File: src/rtl/alu_sequencer.sv
// rtl/alu_sequencer.sv - issue/writeback sequencer feeding an 8-bit combinational ALU
module alu_sequencer #(
    parameter int DATA_W = 8,
    parameter int NREGS  = 4,
    parameter int RA_W   = 2
) (
    input  logic              clk,
    input  logic              rst_n,
    input  logic              instr_valid,
    output logic              instr_ready,
    input  logic [2:0]        instr_op,
    input  logic [RA_W-1:0]   instr_rd,
    input  logic [RA_W-1:0]   instr_rs1,
    input  logic [RA_W-1:0]   instr_rs2,
    input  logic              ld_en,
    input  logic [RA_W-1:0]   ld_addr,
    input  logic [DATA_W-1:0] ld_data,
    output logic [DATA_W-1:0] alu_a,
    output logic [DATA_W-1:0] alu_b,
    output logic [2:0]        alu_op,
    input  logic [DATA_W-1:0] alu_out,
    output logic              res_valid,
    input  logic              res_ready,
    output logic [DATA_W-1:0] res_data,
    output logic [RA_W-1:0]   res_rd,
    output logic              res_zero,
    output logic              busy
);

    localparam logic [2:0] OP_NOP = 3'b111;

    typedef enum logic [1:0] {
        IDLE,
        EXEC,
        RESP
    } seqState;

    seqState           state;
    seqState           nextState;
    logic [DATA_W-1:0] regFile [NREGS];
    logic [RA_W-1:0]   rdLatch;
    logic              accept;
    logic              wbEn;

    // Instruction is taken only from IDLE; NOP never writes back.
    assign accept = (state == IDLE) && instr_valid;
    assign wbEn   = (state == EXEC) && (alu_op != OP_NOP);

    // State register.
    always_ff @(posedge clk or negedge rst_n) begin
        if (!rst_n) begin
            state <= IDLE;
        end else begin
            state <= nextState;
        end
    end

    // Next-state and handshake outputs; one instruction in flight at a time.
    always_comb begin
        nextState   = state;
        instr_ready = 1'b0;
        busy        = 1'b1;
        case (state)
            IDLE: begin
                instr_ready = 1'b1;
                busy        = 1'b0;
                if (instr_valid) begin
                    nextState = EXEC;
                end
            end
            EXEC: nextState = RESP;
            RESP: begin
                if (res_ready) begin
                    nextState = IDLE;
                end
            end
            default: nextState = IDLE;
        endcase
    end

    // Register file: ALU writeback takes priority over an external load to the same entry.
    always_ff @(posedge clk or negedge rst_n) begin
        if (!rst_n) begin
            for (int i = 0; i < NREGS; i++) begin
                regFile[i] <= '0;
            end
        end else begin
            for (int i = 0; i < NREGS; i++) begin
                if (wbEn && (rdLatch == RA_W'(i))) begin
                    regFile[i] <= alu_out;
                end else if (ld_en && (ld_addr == RA_W'(i))) begin
                    regFile[i] <= ld_data;
                end
            end
        end
    end

    // Operand capture on accept; operands then stay stable until the next accept.
    always_ff @(posedge clk or negedge rst_n) begin
        if (!rst_n) begin
            alu_a   <= '0;
            alu_b   <= '0;
            alu_op  <= OP_NOP;
            rdLatch <= '0;
        end else if (accept) begin
            alu_a   <= regFile[instr_rs1];
            alu_b   <= regFile[instr_rs2];
            alu_op  <= instr_op;
            rdLatch <= instr_rd;
        end
    end

    // Result capture at the end of EXEC, held until the consumer takes it.
    always_ff @(posedge clk or negedge rst_n) begin
        if (!rst_n) begin
            res_valid <= 1'b0;
            res_data  <= '0;
            res_rd    <= '0;
            res_zero  <= 1'b0;
        end else if (state == EXEC) begin
            res_valid <= 1'b1;
            res_data  <= alu_out;
            res_rd    <= rdLatch;
            res_zero  <= (alu_out == '0);
        end else if ((state == RESP) && res_ready) begin
            res_valid <= 1'b0;
        end
    end

endmodule

File: config.mk
export PLATFORM = asap7
export DESIGN_NAME = alu_sequencer
export DESIGN_NICKNAME = d
export VERILOG_FILES = /design/src/rtl/alu_sequencer.sv
export SDC_FILE = /design/constraint.sdc
export NUM_CORES = 1
export LEC_CHECK = 0
export BUFFER_PORTS_ARGS = -buffer_cell BUFx2_ASAP7_75t_R
export CAP_MARGIN = 20
export CORE_AREA = 1 1 16.3 16.5
export CORNER = WC
export DETAILED_ROUTE_END_ITERATION = 10
export DIE_AREA = 0 0 17.3 17.5
export GPL_ROUTABILITY_DRIVEN = 0
export SYNTH_ARGS = -nofsm -noshare
export SYNTH_HDL_FRONTEND = slang
export SYNTH_SLANG_ARGS = --single-unit
File: constraint.sdc
# times in ps, capacitances in fF
create_clock -name clk -period 397 [get_ports clk]
set_input_delay 119.1 -clock clk [delete_from_list [all_inputs] [get_ports clk]]
set_output_delay 119.1 -clock clk [all_outputs]
set_load 0.5 [all_outputs]
## Word-level counts from Yosys, hierarchy flattened

Cells that the tools add are included.

| storage, ports and cells | value |
|---|---|
| register bits | 67 |
| output and inout bits | 33 |

| cells by class | value |
|---|---|
| $lt $le $gt $ge | 2 |
| eq/ne operators | 11 |
| muxes and demuxes | 21 |
| bitwise logic cells | 2 |
| reductions and logical operators | 21 |

Operators by type and width:

| cell | count |
|---|---|
| two-way mux 8 bit | 12 |
| binary-select mux 8 bit (select 2 bit) | 2 |
| logical AND 1 bit | 11 |
| equality test 2 bit, second input constant | 5 |
| nonzero test 2 bit | 5 |
| zero test 8 bit | 1 |
| equality test 2 x 1 -> 1 bit, second input constant | 3 |
| >= comparator 3 bit, second input constant | 2 |
| zero test 2 bit | 3 |
| NOT 2 -> 3 bit | 2 |
| case mux 2 bit (3 select lines) | 1 |
| two-way mux 1 bit | 4 |
| two-way mux 2 bit | 2 |
| != test 2 bit, second input constant | 2 |
| != test 3 bit, second input constant | 1 |
| AND reduction 2 bit | 1 |

## Logic depth before layout (Yosys ltp)

Gate-level depths: netlist (run 1).

| logic depth | value |
|---|---|
| depth after elaboration | 4 |
| mapped depth | 7 |

## Worst setup path after synthesis (run 1)

Ideal clock, no wire load.

| timing path | value |
|---|---|
| kind | register -> register |
| start point | register state[0] |
| end point | register regFile[14] (netlist name) |
| library setup time | 34.1 ps |
| arrival time | 312.2 ps |
| path slack | 50.7 ps |
| cell stages (with the launch flop) | 6 |
| clock period less this slack | 346.3 ps |
| path through | DFFASRHQNx1 > INVx1 > AND4x1 > BUFx3 > AO221x1 > OA21x2 |

| between the ends | value |
|---|---|
| cells in the longest elaborated chain, start to end | 4 |
| elaborated cells on any way between the ends | 5 |
| classes of those cells | 1 x eq/ne; 1 x mux; 3 x reduce/logical |

RTL lines:

| element | line | text |
|---|---|---|
| start: declaration | 38 | `seqState state;` |
| start signal: assignment | 54 | `state <= nextState;` |
| equality test 2 x 1 -> 1 bit (*) | 47 | `assign wbEn = (state == EXEC) && (alu_op != OP_NOP);` |
| logical AND 1 bit (*) | 47 |  |
| logical AND 1 bit (*) | 89 | `if (wbEn && (rdLatch == RA_W'(i))) begin` |
| two-way mux 8 bit / nonzero test 2 bit (equally long branches) | n/a |  |
| end signal: indexed assignment | 90 | `regFile[i] <= alu_out;` |
| end signal: indexed assignment | 92 | `regFile[i] <= ld_data;` |
| end: declaration | 40 | `logic [DATA_W-1:0] regFile [NREGS];` |

Every way passes the cells marked *; elsewhere a longest branch is shown, timed or not.
A chain may end at the register's enable or synchronous reset.

## Worst setup path in the final report (run 1)

| timing path | value |
|---|---|
| start point | register state[0] |
| end point | output port busy |

| between the ends | value |
|---|---|
| cells in the longest elaborated chain, start to end | 2 |

RTL lines:

| element | line | text |
|---|---|---|
| zero test 2 bit | 63 | `case (state)` |
| two-way mux 1 bit | 63 |  |
| end: declaration | 27 | `output logic busy` |

Every way passes these cells.

==> results of run 1 <==
==> state kept, by name (all words and copies together) (netlist names) <==
name / cells
regFile: 32
state: 2
res_zero: 1
rdLatch: 2
res_rd: 2
res_data: 8
res_valid: 1
alu_a: 8
alu_b: 8
alu_op: 3
==> cells in the mapped netlist (all sizes together) <==
library cell	count
DFFASRHQN	67
INV	66
OA21	65
NAND2	48
OA211	32
OR3	27
AO21	24
BUF	21
AO221	16
OR2	16
AND3	10
AND4	10
AND2	7
NOR2	3
OR5	2
AND5	1
AOI21	1
NAND3	1
NOR3	1
OR4	1
TIEHI	1
==> layout make-up <==
class / instances / area [um^2] / share of cell area [%]
Multi-Input combinational cell: 265 / 27.08 / 38.21
Sequential cell: 67 / 25.40 / 35.84
Timing Repair Buffer: 96 / 7.523 / 10.62
Tap cell: 114 / 3.324 / 4.691
Tie cell: 67 / 2.931 / 4.136
Inverter: 66 / 2.916 / 4.115
Clock buffer: 14 / 1.618 / 2.284
Clock inverter: 1 / 0.07290 / 0.1029
==> worst paths after layout <==
kind | from | endpoint | slack [ps] | cells past startpoint
worst max-delay path | state[0]$_DFFE_PN0P_ | busy | -11 | 4
worst min-delay path | rst_n | alu_b[6]$_DFFE_PN0P_ | 37 | 1
worst max register to register | state[0]$_DFFE_PN0P_ | regFile[21]$_DFFE_PN0P_ | 16 | 5
worst min register to register | res_valid$_DFFE_PN0P_ | res_valid$_DFFE_PN0P_ | 86 | 1
max in group asynchronous | rst_n | regFile[6]$_DFFE_PN0P_ | 239 | 2
min in group clk | res_ready | state[1]$_DFFE_PN0P_ | 59 | 3
==> through the flow <==
step | instance area (um^2) | setup TNS [ps] | instances | util, %
after CTS | 70.86 | -24.17 | 690 | 30.24
after global routing | 70.86 | -41.06 | 690 | 30.24
after floorplan | 60.19 | 0 | 486 | -
after detailed placement | 68.83 | 0 | 671 | 29.37
final | 70.86 | -19.25 | 690 | 30.24
after global placement | 68.83 | 0 | 671 | 29.37
==> metal layers <==
metal,wire length [um],vias up
M1,-,1682
M5,65,0
M2,639,2504
M7,0,-
M6,0,0
M4,123,47
M3,620,246
==> worst reg2reg max path: stages, from the launching register on <==
cell and delay (ps):
DFFASRHQNx1 99, BUFx2 39, INVx1 27, AND4x2 82, AND2x2 62, OA21x2 45
==> what timing repair did <==
item,in CTS,in global routing
setup endpoints to repair,2,2
gates resized for setup,3,0
setup buffers,4,0
pin swaps,0,0
==> cell families (layout without fill, tap and decap cells) <==
group,after synthesis,count (layout),synth area share [%]
compound gates,138,138,26.11
simple gates,127,127,21.15
buf+inv,87,177,8.346
flops,67,67,44.33
other cells,1,67,0.07634
==> report_power, final <==
part	switching, mW	internal [mW]	total, mW
clock network	0.0534	0.0578	0.111
logic	0.172	0.221	0.394
registers	0.0484	0.275	0.323
==> flow_metrics.py, run 1 <==
metrics = {
    "timing": {
        "max_freq_mhz": 2452,
        "rsz0062_at_grt": "true",
        "slew_headroom_pct": 59.79,
        "tightest_slew_ps": 128.7,
        "whs_ps": 37.49,
        "final-max-slew-violation-count": 0,
        "hold_violations": 0,
        "min_period_ps": 407.9,
        "finalSetupViolCount": 2,
        "fin_crit_sh_pct": 102.7,
        "setup_ws_ps": -10.86,
        "finalClockSkew_ps": 5.416,
    },
    "worst_setup_path": {
        "crit_type": "register to output port",
        "critPathTopFamily": "flip-flops",
        "cp_slowest_cell": "DFFASRHQNx1",
        "path_buf_inv": 3,
        "cpMostUsedCell": "BUFx3",
        "cp_cell_sequence": "BUFx3, AND2x4, INVx2, BUFx3",
        "crit_arrival_ps": 289,
        "critPathMaxStageDelay_ps": 99,
        "worstPathMaxFanout": 3,
        "worstSetupStartpointType": "register",
        "endpoint_kind": "output port",
        "cp_data_required_time_ps": 278,
    },
    "power_and_ir_drop": {
        "total_power_mw": 0.8282,
        "peakVddDrop_mv": 3.036,
        "powerDensity_mw_per_mm2": 11690,
        "leakage_nw": 636.8,
    },
    "layout": {
        "fillCellCount": 1137,
        "antenna_cells": 0,
        "layout.nets": 604,
        "drive_gt1_share_pct": 42.01,
        "syn_to_final_growth_pct": 23.66,
        "final_common_cell": "BUFx2",
        "final_cell_mix": "BUFx2 (86), DFFASRHQNx1 (67), TIEHIx1 (67)",
    },
    "global_routing": {
        "m3_usage_pct": 10.18,
        "first_global_vias": 3960,
        "grt_use_m2_pct": 15.26,
        "grt_first_pass_wirelength_mm": 2.203,
        "grt_usage_pct": 5.903,
        "globalRoute.busiestLayer": "M2",
        "grt_max_degree": 33,
        "grt_overflow": 0,
        "globalRoutem4Util_pct": 1.450,
    },
    "routing": {
        "wirelength_mm": 1.448,
        "drtAntennaViolNets": 0,
        "wl_per_cell_um": 2.099,
        "drt_drc_violations_left": 0,
        "via_per_inst": 6.491,
        "drt_iter0_drc": 133,
        "vias": 4479,
        "dr.pass1.iters": 4,
    },
    "place": {
        "port_buffers": 64,
        "dpl_worst_slack_ps": 17.75,
        "place_hpwl_mm": 1.128,
    },
    "logic_synthesis": {
        "yosysTopAreaCellShare_pct": 44.33,
        "synth_seq_cells": 67,
        "ys_warn_count": 1,
        "avgSynthCellArea_um2": 0.1364,
        "synth_cell_types": 28,
        "synth_area_leaders": "DFFASRHQNx1 (44%), OA21x2 (12%), NAND2x1 (6.7%), OA211x2 (6.5%), INVx1 (5.0%)",
        "synth_top_area_cell": "DFFASRHQNx1",
        "netlist_area_um2": 57.30,
        "postSynthCellCount": 420,
        "synth-seq-area-share_pct": 44.33,
    },
    "clock_tree": {
        "insertion_delay_ps": 91,
        "clk_pin_slew_ps": 32,
        "hold_buffers": 0,
        "htree_levels": 3,
        "cts_sinks": 67,
        "cts_tree": "done",
        "cts.path.max_buffers": 2,
        "cts_made_buffers": 9,
        "root_buffer": "BUFx4",
    },
    "run": {
        "maxCapViolations": 0,
    },
    "outcome": {
        "failed_checks": "negative setup slack",
        "outcome": "finished, violations left",
    },
    "hold_path": {
        "hold_class": "primary input to asynchronous set/reset pin",
    },
    "die": {
        "chipWidth_um": 17.30,
        "start_util_pct": 24.45,
        "rows": 57,
        "die_y_um": 17.50,
        "dieArea_um2": 302.8,
        "core_area_um2": 234.4,
        "ios": 65,
    },
}
Power figures use the tool's default switching activity.
==> run 2: changes to the inputs <==
==> constraint.sdc (replaced) <==
# times in ps, capacitances in fF
create_clock -name clk -period 410 [get_ports clk]
set_input_delay 123 -clock clk [delete_from_list [all_inputs] [get_ports clk]]
set_output_delay 123 -clock clk [all_outputs]
set_load 0.5 [all_outputs]
==> run 2 against run 1 <==
Against the previous run:
- non-clock buffer count down 6
- first-iteration DRC count up 6.8%
- sequential share of layout area up 0.13 points
- register-to-register slack better by 14 ps
- global-route usage about the same
- critical path type unchanged
- clock skew up 2.1 ps
- critical path depth down 1
- largest power group unchanged
- core utilization down 0.11 points
- flip-flop and latch count unchanged
- the run now ends clean
- setup slack better by 23 ps
==> flow_metrics.py, run 2 (synthesis results as in run 1) <==
metrics = {
    "layout": {
        "fin_area_um2": 70.61,
        "final_common_cell": "BUFx2",
        "final_cell_mix": "BUFx2 (82), DFFASRHQNx1 (67), TIEHIx1 (67)",
        "layout.nets": 598,
        "largest_register_ffs": 32,
        "final_util_pct": 30.13,
        "top_register": "regFile",
        "syn_to_final_growth_pct": 23.23,
        "antenna_cells": 0,
        "drive_gt1_share_pct": 41.68,
    },
    "clock_tree": {
        "htree_levels": 3,
        "cts_sinks": 67,
        "cts.path.max_buffers": 2,
        "hold_buffers": 0,
        "cts_tree": "done",
        "root_buffer": "BUFx4",
        "clk_pin_slew_ps": 35,
        "insertion_delay_ps": 94,
        "cts_made_buffers": 9,
    },
    "die": {
        "ios": 65,
        "core_area_um2": 234.4,
        "rows": 57,
        "chipWidth_um": 17.30,
        "dieArea_um2": 302.8,
        "start_util_pct": 24.45,
        "die_y_um": 17.50,
    },
    "global_routing": {
        "first_global_vias": 3972,
        "grt_overflow": 0,
        "grt_usage_pct": 5.870,
        "grt_max_degree": 52,
        "grt_first_pass_wirelength_mm": 2.192,
    },
    "worst_setup_path": {
        "cp_cell_sequence": "AND2x4, INVx2, BUFx3",
        "cp_slowest_cell": "DFFASRHQNx1",
        "critPathMaxStageDelay_ps": 106,
        "cp_data_required_time_ps": 287,
        "worstPathMaxFanout": 3,
        "path_buf_inv": 2,
        "endpoint_kind": "output port",
        "worstSetupStartpointType": "register",
        "critPathTopFamily": "flip-flops",
        "crit_arrival_ps": 275,
        "crit_type": "register to output port",
    },
    "timing": {
        "max_freq_mhz": 2515,
        "slew_headroom_pct": 58.01,
        "final-max-slew-violation-count": 0,
        "tightest_slew_ps": 134.4,
        "fin_crit_sh_pct": 96.96,
        "hold_violations": 0,
        "finalSetupViolCount": 0,
        "rsz0062_at_grt": "false",
        "finalSetupTns_ps": 0,
        "min_period_ps": 397.5,
        "finalClockSkew_ps": 7.550,
    },
    "outcome": {
        "outcome": "finished, final reports clean",
    },
    "routing": {
        "dr.pass1.iters": 4,
        "via_per_inst": 6.581,
        "drtAntennaViolNets": 0,
        "vias": 4508,
        "wl_per_cell_um": 2.104,
        "wirelength_mm": 1.441,
        "drt_iter0_drc": 142,
        "drt_drc_violations_left": 0,
    },
    "power_and_ir_drop": {
        "peakVddDrop_mv": 2.929,
        "leakage_nw": 632.6,
        "powerDensity_mw_per_mm2": 11490,
    },
    "place": {
        "port_buffers": 64,
        "place_hpwl_mm": 1.115,
        "place_area_um2": 68.32,
    },
    "hold_path": {
        "hold_class": "primary input to asynchronous set/reset pin",
    },
    "run": {
        "maxCapViolations": 0,
    },
}
run 2: changes by cell type in the layout (fill, tap and decap cells not counted), sizes merged:
cell and delta:
BUF -6, INV +1
run 2: layout make-up:
cell class | count | area (um^2)
Clock buffer | 14 | 1.852
Clock inverter | 2 | 0.1604
Tie cell | 67 | 2.931
Sequential cell | 67 | 25.40
Timing Repair Buffer | 90 | 6.940
Fill cell | 1135 | 163.7
Tap cell | 114 | 3.324
Inverter | 66 | 2.916
Multi-Input combinational cell | 265 | 27.09
run 2: final timing paths:
kind | startpoint | endpoint | slack, ps | cells after the start
min in group clk | res_ready | state[1]$_DFFE_PN0P_ | 61 | 3
hold / removal | rst_n | res_data[2]$_DFFE_PN0P_ | 30 | 1
max in group asynchronous | rst_n | regFile[20]$_DFFE_PN0P_ | 253 | 2
hold reg to reg | res_valid$_DFFE_PN0P_ | res_valid$_DFFE_PN0P_ | 86 | 1
setup / recovery | state[0]$_DFFE_PN0P_ | busy | 12 | 3
setup reg to reg | state[0]$_DFFE_PN0P_ | regFile[20]$_DFFE_PN0P_ | 30 | 5
run 2: metal layers:
layer  wire length [um]  global-route usage (%)  up-vias
M1                    -                       -     1671
M2                  615                   14.75     2504
M3                  602                   9.936      281
M4                  140                   1.771       52
M5                   82                   2.670        0
M6                    0                       0        0
M7                    0                       0        -
run 2: worst reg2reg max path, stage by stage, from the launching register on:
cell and delay [ps]:
DFFASRHQNx1 106, BUFx3 40, INVx1 23, AND4x2 80, AND2x2 61, OA21x2 44
run 2: where the power goes:
part	switching (mW)	internal (mW)	leakage (nW)
sequential	0.0451	0.266	169
clock	0.0542	0.0676	35.7
combinational	0.167	0.211	428
total	0.266	0.544	633
run 2: per-stage QoR:
| stage | cells | total power, mW | hold WS (ps) | setup slack, ps |
|---|---|---|---|---|
| floorplan | 486 | 0.6012 | 80.16 | 63.69 |
| finish | 685 | 0.8112 | 30.20 | 12.45 |
| detailed placement | 666 | 0.6914 | 85.63 | 22.05 |
| global placement | 666 | 0.6898 | 85.64 | 26.11 |
| CTS | 684 | 0.8137 | 28.41 | 3.048 |
| global route | 685 | 0.8464 | 24.96 | 0.7982 |
run 2: repair_timing:
| item | 4_1_cts | 5_1_grt |
|---|---|---|
| setup buffers | 2 | 1 |
| gates resized for setup | 0 | 3 |
| setup endpoints to repair | 2 | 9 |
| pin swaps | 0 | 1 |
==> run 3: changes to the inputs <==
--- a/config.mk
+++ b/config.mk
@@ -7,10 +7,10 @@
 export LEC_CHECK = 0
 export BUFFER_PORTS_ARGS = -buffer_cell BUFx2_ASAP7_75t_R
 export CAP_MARGIN = 20
-export CORE_AREA = 1 1 16.3 16.5
+export CORE_AREA = 1 1 15 15.2
 export CORNER = WC
 export DETAILED_ROUTE_END_ITERATION = 10
-export DIE_AREA = 0 0 17.3 17.5
+export DIE_AREA = 0 0 16 16.2
 export GPL_ROUTABILITY_DRIVEN = 0
 export SYNTH_ARGS = -nofsm -noshare
 export SYNTH_HDL_FRONTEND = slang
==> run 3 against run 2 <==
Against the previous run:
- the flow now finishes with violations (negative setup slack)
- first-iteration DRC count grew 2.1%
- maximum frequency shrank 4.9%
- sequential power is essentially flat
- largest power group unchanged
- clock skew shrank 0.92 ps
- clock power is essentially flat
- design area shrank 1.1%
- critical path depth grew 1
- routed wire length shrank 4.8%
==> flow_metrics.py, run 3 (synthesis results as in run 1) <==
metrics = {
    "global_routing": {
        "grt_overflow": 0,
        "first_global_vias": 4066,
        "grt_usage_pct": 6.466,
        "grt_max_degree": 33,
        "grt_first_pass_wirelength_mm": 2.137,
    },
    "outcome": {
        "failed_checks": "negative setup slack",
        "outcome": "finished, violations left",
    },
    "place": {
        "place_hpwl_mm": 1.080,
        "port_buffers": 64,
        "place_area_um2": 67.61,
    },
    "routing": {
        "wirelength_mm": 1.372,
        "wl_m4_um": 169,
        "dr.pass1.iters": 4,
        "drtAntennaViolNets": 0,
        "highest_layer": "M6",
        "wl_per_cell_um": 2.054,
        "vias": 4488,
        "via_per_inst": 6.719,
        "drt_drc_violations_left": 0,
        "drt_iter0_drc": 145,
        "m2_length_um": 530,
        "m3_wirelength_um": 622,
    },
    "timing": {
        "hold_violations": 0,
        "rsz0062_at_grt": "true",
        "slew_headroom_pct": 47.08,
        "whs_ps": 52.07,
        "min_period_ps": 417.9,
        "tightest_slew_ps": 169.4,
        "finalSetupViolCount": 2,
        "finalSetupTns_ps": -13.69,
        "setup_ws_ps": -7.930,
        "max_freq_mhz": 2393,
        "final-max-slew-violation-count": 0,
        "fin_crit_sh_pct": 101.9,
        "finalClockSkew_ps": 6.627,
    },
    "layout": {
        "final_util_pct": 35.69,
        "drive_gt1_share_pct": 40.96,
        "layout.nets": 592,
        "syn_to_final_growth_pct": 21.83,
        "antenna_cells": 0,
        "final_cell_mix": "BUFx2 (74), DFFASRHQNx1 (67), TIEHIx1 (67)",
        "largest_register_ffs": 32,
        "fin_area_um2": 69.81,
        "final_common_cell": "BUFx2",
        "top_register": "regFile",
    },
    "die": {
        "ios": 65,
        "rows": 52,
        "dieArea_um2": 259.2,
        "core_area_um2": 195.6,
        "die_y_um": 16.20,
        "start_util_pct": 29.29,
        "chipWidth_um": 16,
    },
    "worst_setup_path": {
        "reg2reg_depth": 7,
        "cp_cell_sequence": "BUFx3, AND2x4, INVx2, BUFx3",
        "endpoint_kind": "output port",
        "path_buf_inv": 3,
        "critPathTopFamily": "flip-flops",
        "crit_arrival_ps": 295,
        "critPathMaxStageDelay_ps": 103,
        "crit_type": "register to output port",
        "worstSetupStartpointType": "register",
        "cp_slowest_cell": "DFFASRHQNx1",
        "cpMostUsedCell": "BUFx3",
        "cp_data_required_time_ps": 287,
        "worstPathMaxFanout": 3,
        "reg2reg_slack_ps": 18,
        "r2r_end": "alu_op[0]$_DFFE_PN1P_",
        "r2r_start": "state[0]$_DFFE_PN0P_",
    },
    "power_and_ir_drop": {
        "p_int_mw": 0.5438,
        "pwr-share-comb_pct": 46.9,
        "switching_share_pct": 32.58,
        "total_power_mw": 0.8075,
        "seqPwrFrac_pct": 38.4,
        "powerDensity_mw_per_mm2": 11570,
        "peakVddDrop_mv": 2.180,
        "switchingPower_mw": 0.2630,
        "leakage_nw": 625.9,
        "pwr-share-clk_pct": 14.7,
    },
    "clock_tree": {
        "htree_levels": 3,
        "root_buffer": "BUFx4",
        "cts.path.max_buffers": 2,
        "hold_buffers": 0,
        "cts_made_buffers": 9,
        "cts_tree": "done",
        "insertion_delay_ps": 92,
        "cts_sinks": 67,
        "clk_pin_slew_ps": 32,
    },
    "run": {
        "maxCapViolations": 0,
    },
    "hold_path": {
        "hold_class": "primary input to asynchronous set/reset pin",
    },
}
## run 3: changes by cell type in the layout (fill, tap and decap cells not counted), sizes merged
cell / delta
INV: -2
BUF: -5
## run 3: per-stage QoR
step           std cells  setup slack, ps
2_1_floorplan        486            63.69
3_3_place_gp         650            23.37
3_5_place_dp         650            16.75
4_1_cts              668           -9.007
5_1_grt              668           -21.10
6_report             668           -7.930
## run 3: cell type report
| class | instances | area, um^2 |
|---|---|---|
| Fill cell | 984 | 125.8 |
| Multi-Input combinational cell | 265 | 27.09 |
| Sequential cell | 67 | 25.40 |
| Timing Repair Buffer | 84 | 6.517 |
| Tap cell | 104 | 3.033 |
| Tie cell | 67 | 2.931 |
| Inverter | 66 | 2.916 |
| Clock buffer | 15 | 1.925 |
## run 3: power by group through the flow
stage                     sequential [mW]  combinational (mW)  clock (mW)
after floorplan                     0.308               0.293           0
after global placement              0.315               0.368           0
after detailed placement            0.316               0.372           0
after CTS                           0.310               0.380       0.121
after global routing                0.315               0.399       0.126
final                               0.310               0.379       0.119
## run 3: timing repair
| item | 4_1_cts | 5_1_grt |
|---|---|---|
| gates resized for setup | 3 | 1 |
| setup buffers | 3 | 0 |
| endpoints found under the setup margin | 2 | 9 |
## run 3: worst max-delay path by stage
stage,from,endpoint,slack (ps),cells past startpoint
2_1_floorplan,state[0]$_DFFE_PN0P_,regFile[14]$_DFFE_PN0P_,64,5
4_1_cts,state[0]$_DFFE_PN0P_,busy,-9,4
3_3_place_gp,state[0]$_DFFE_PN0P_,regFile[15]$_DFFE_PN0P_,23,4
5_1_grt,state[0]$_DFFE_PN0P_,busy,-21,4
3_5_place_dp,ld_addr[1],regFile[13]$_DFFE_PN0P_,17,6
6_report,state[0]$_DFFE_PN0P_,busy,-8,4
## run 3: metal layers
layer  global-route usage, %  vias up
M1                         -     1658
M2                     15.65     2452
M3                     12.02      327
M4                     2.017       48
M5                     2.058        3
M6                         0        0
M7                         0        -
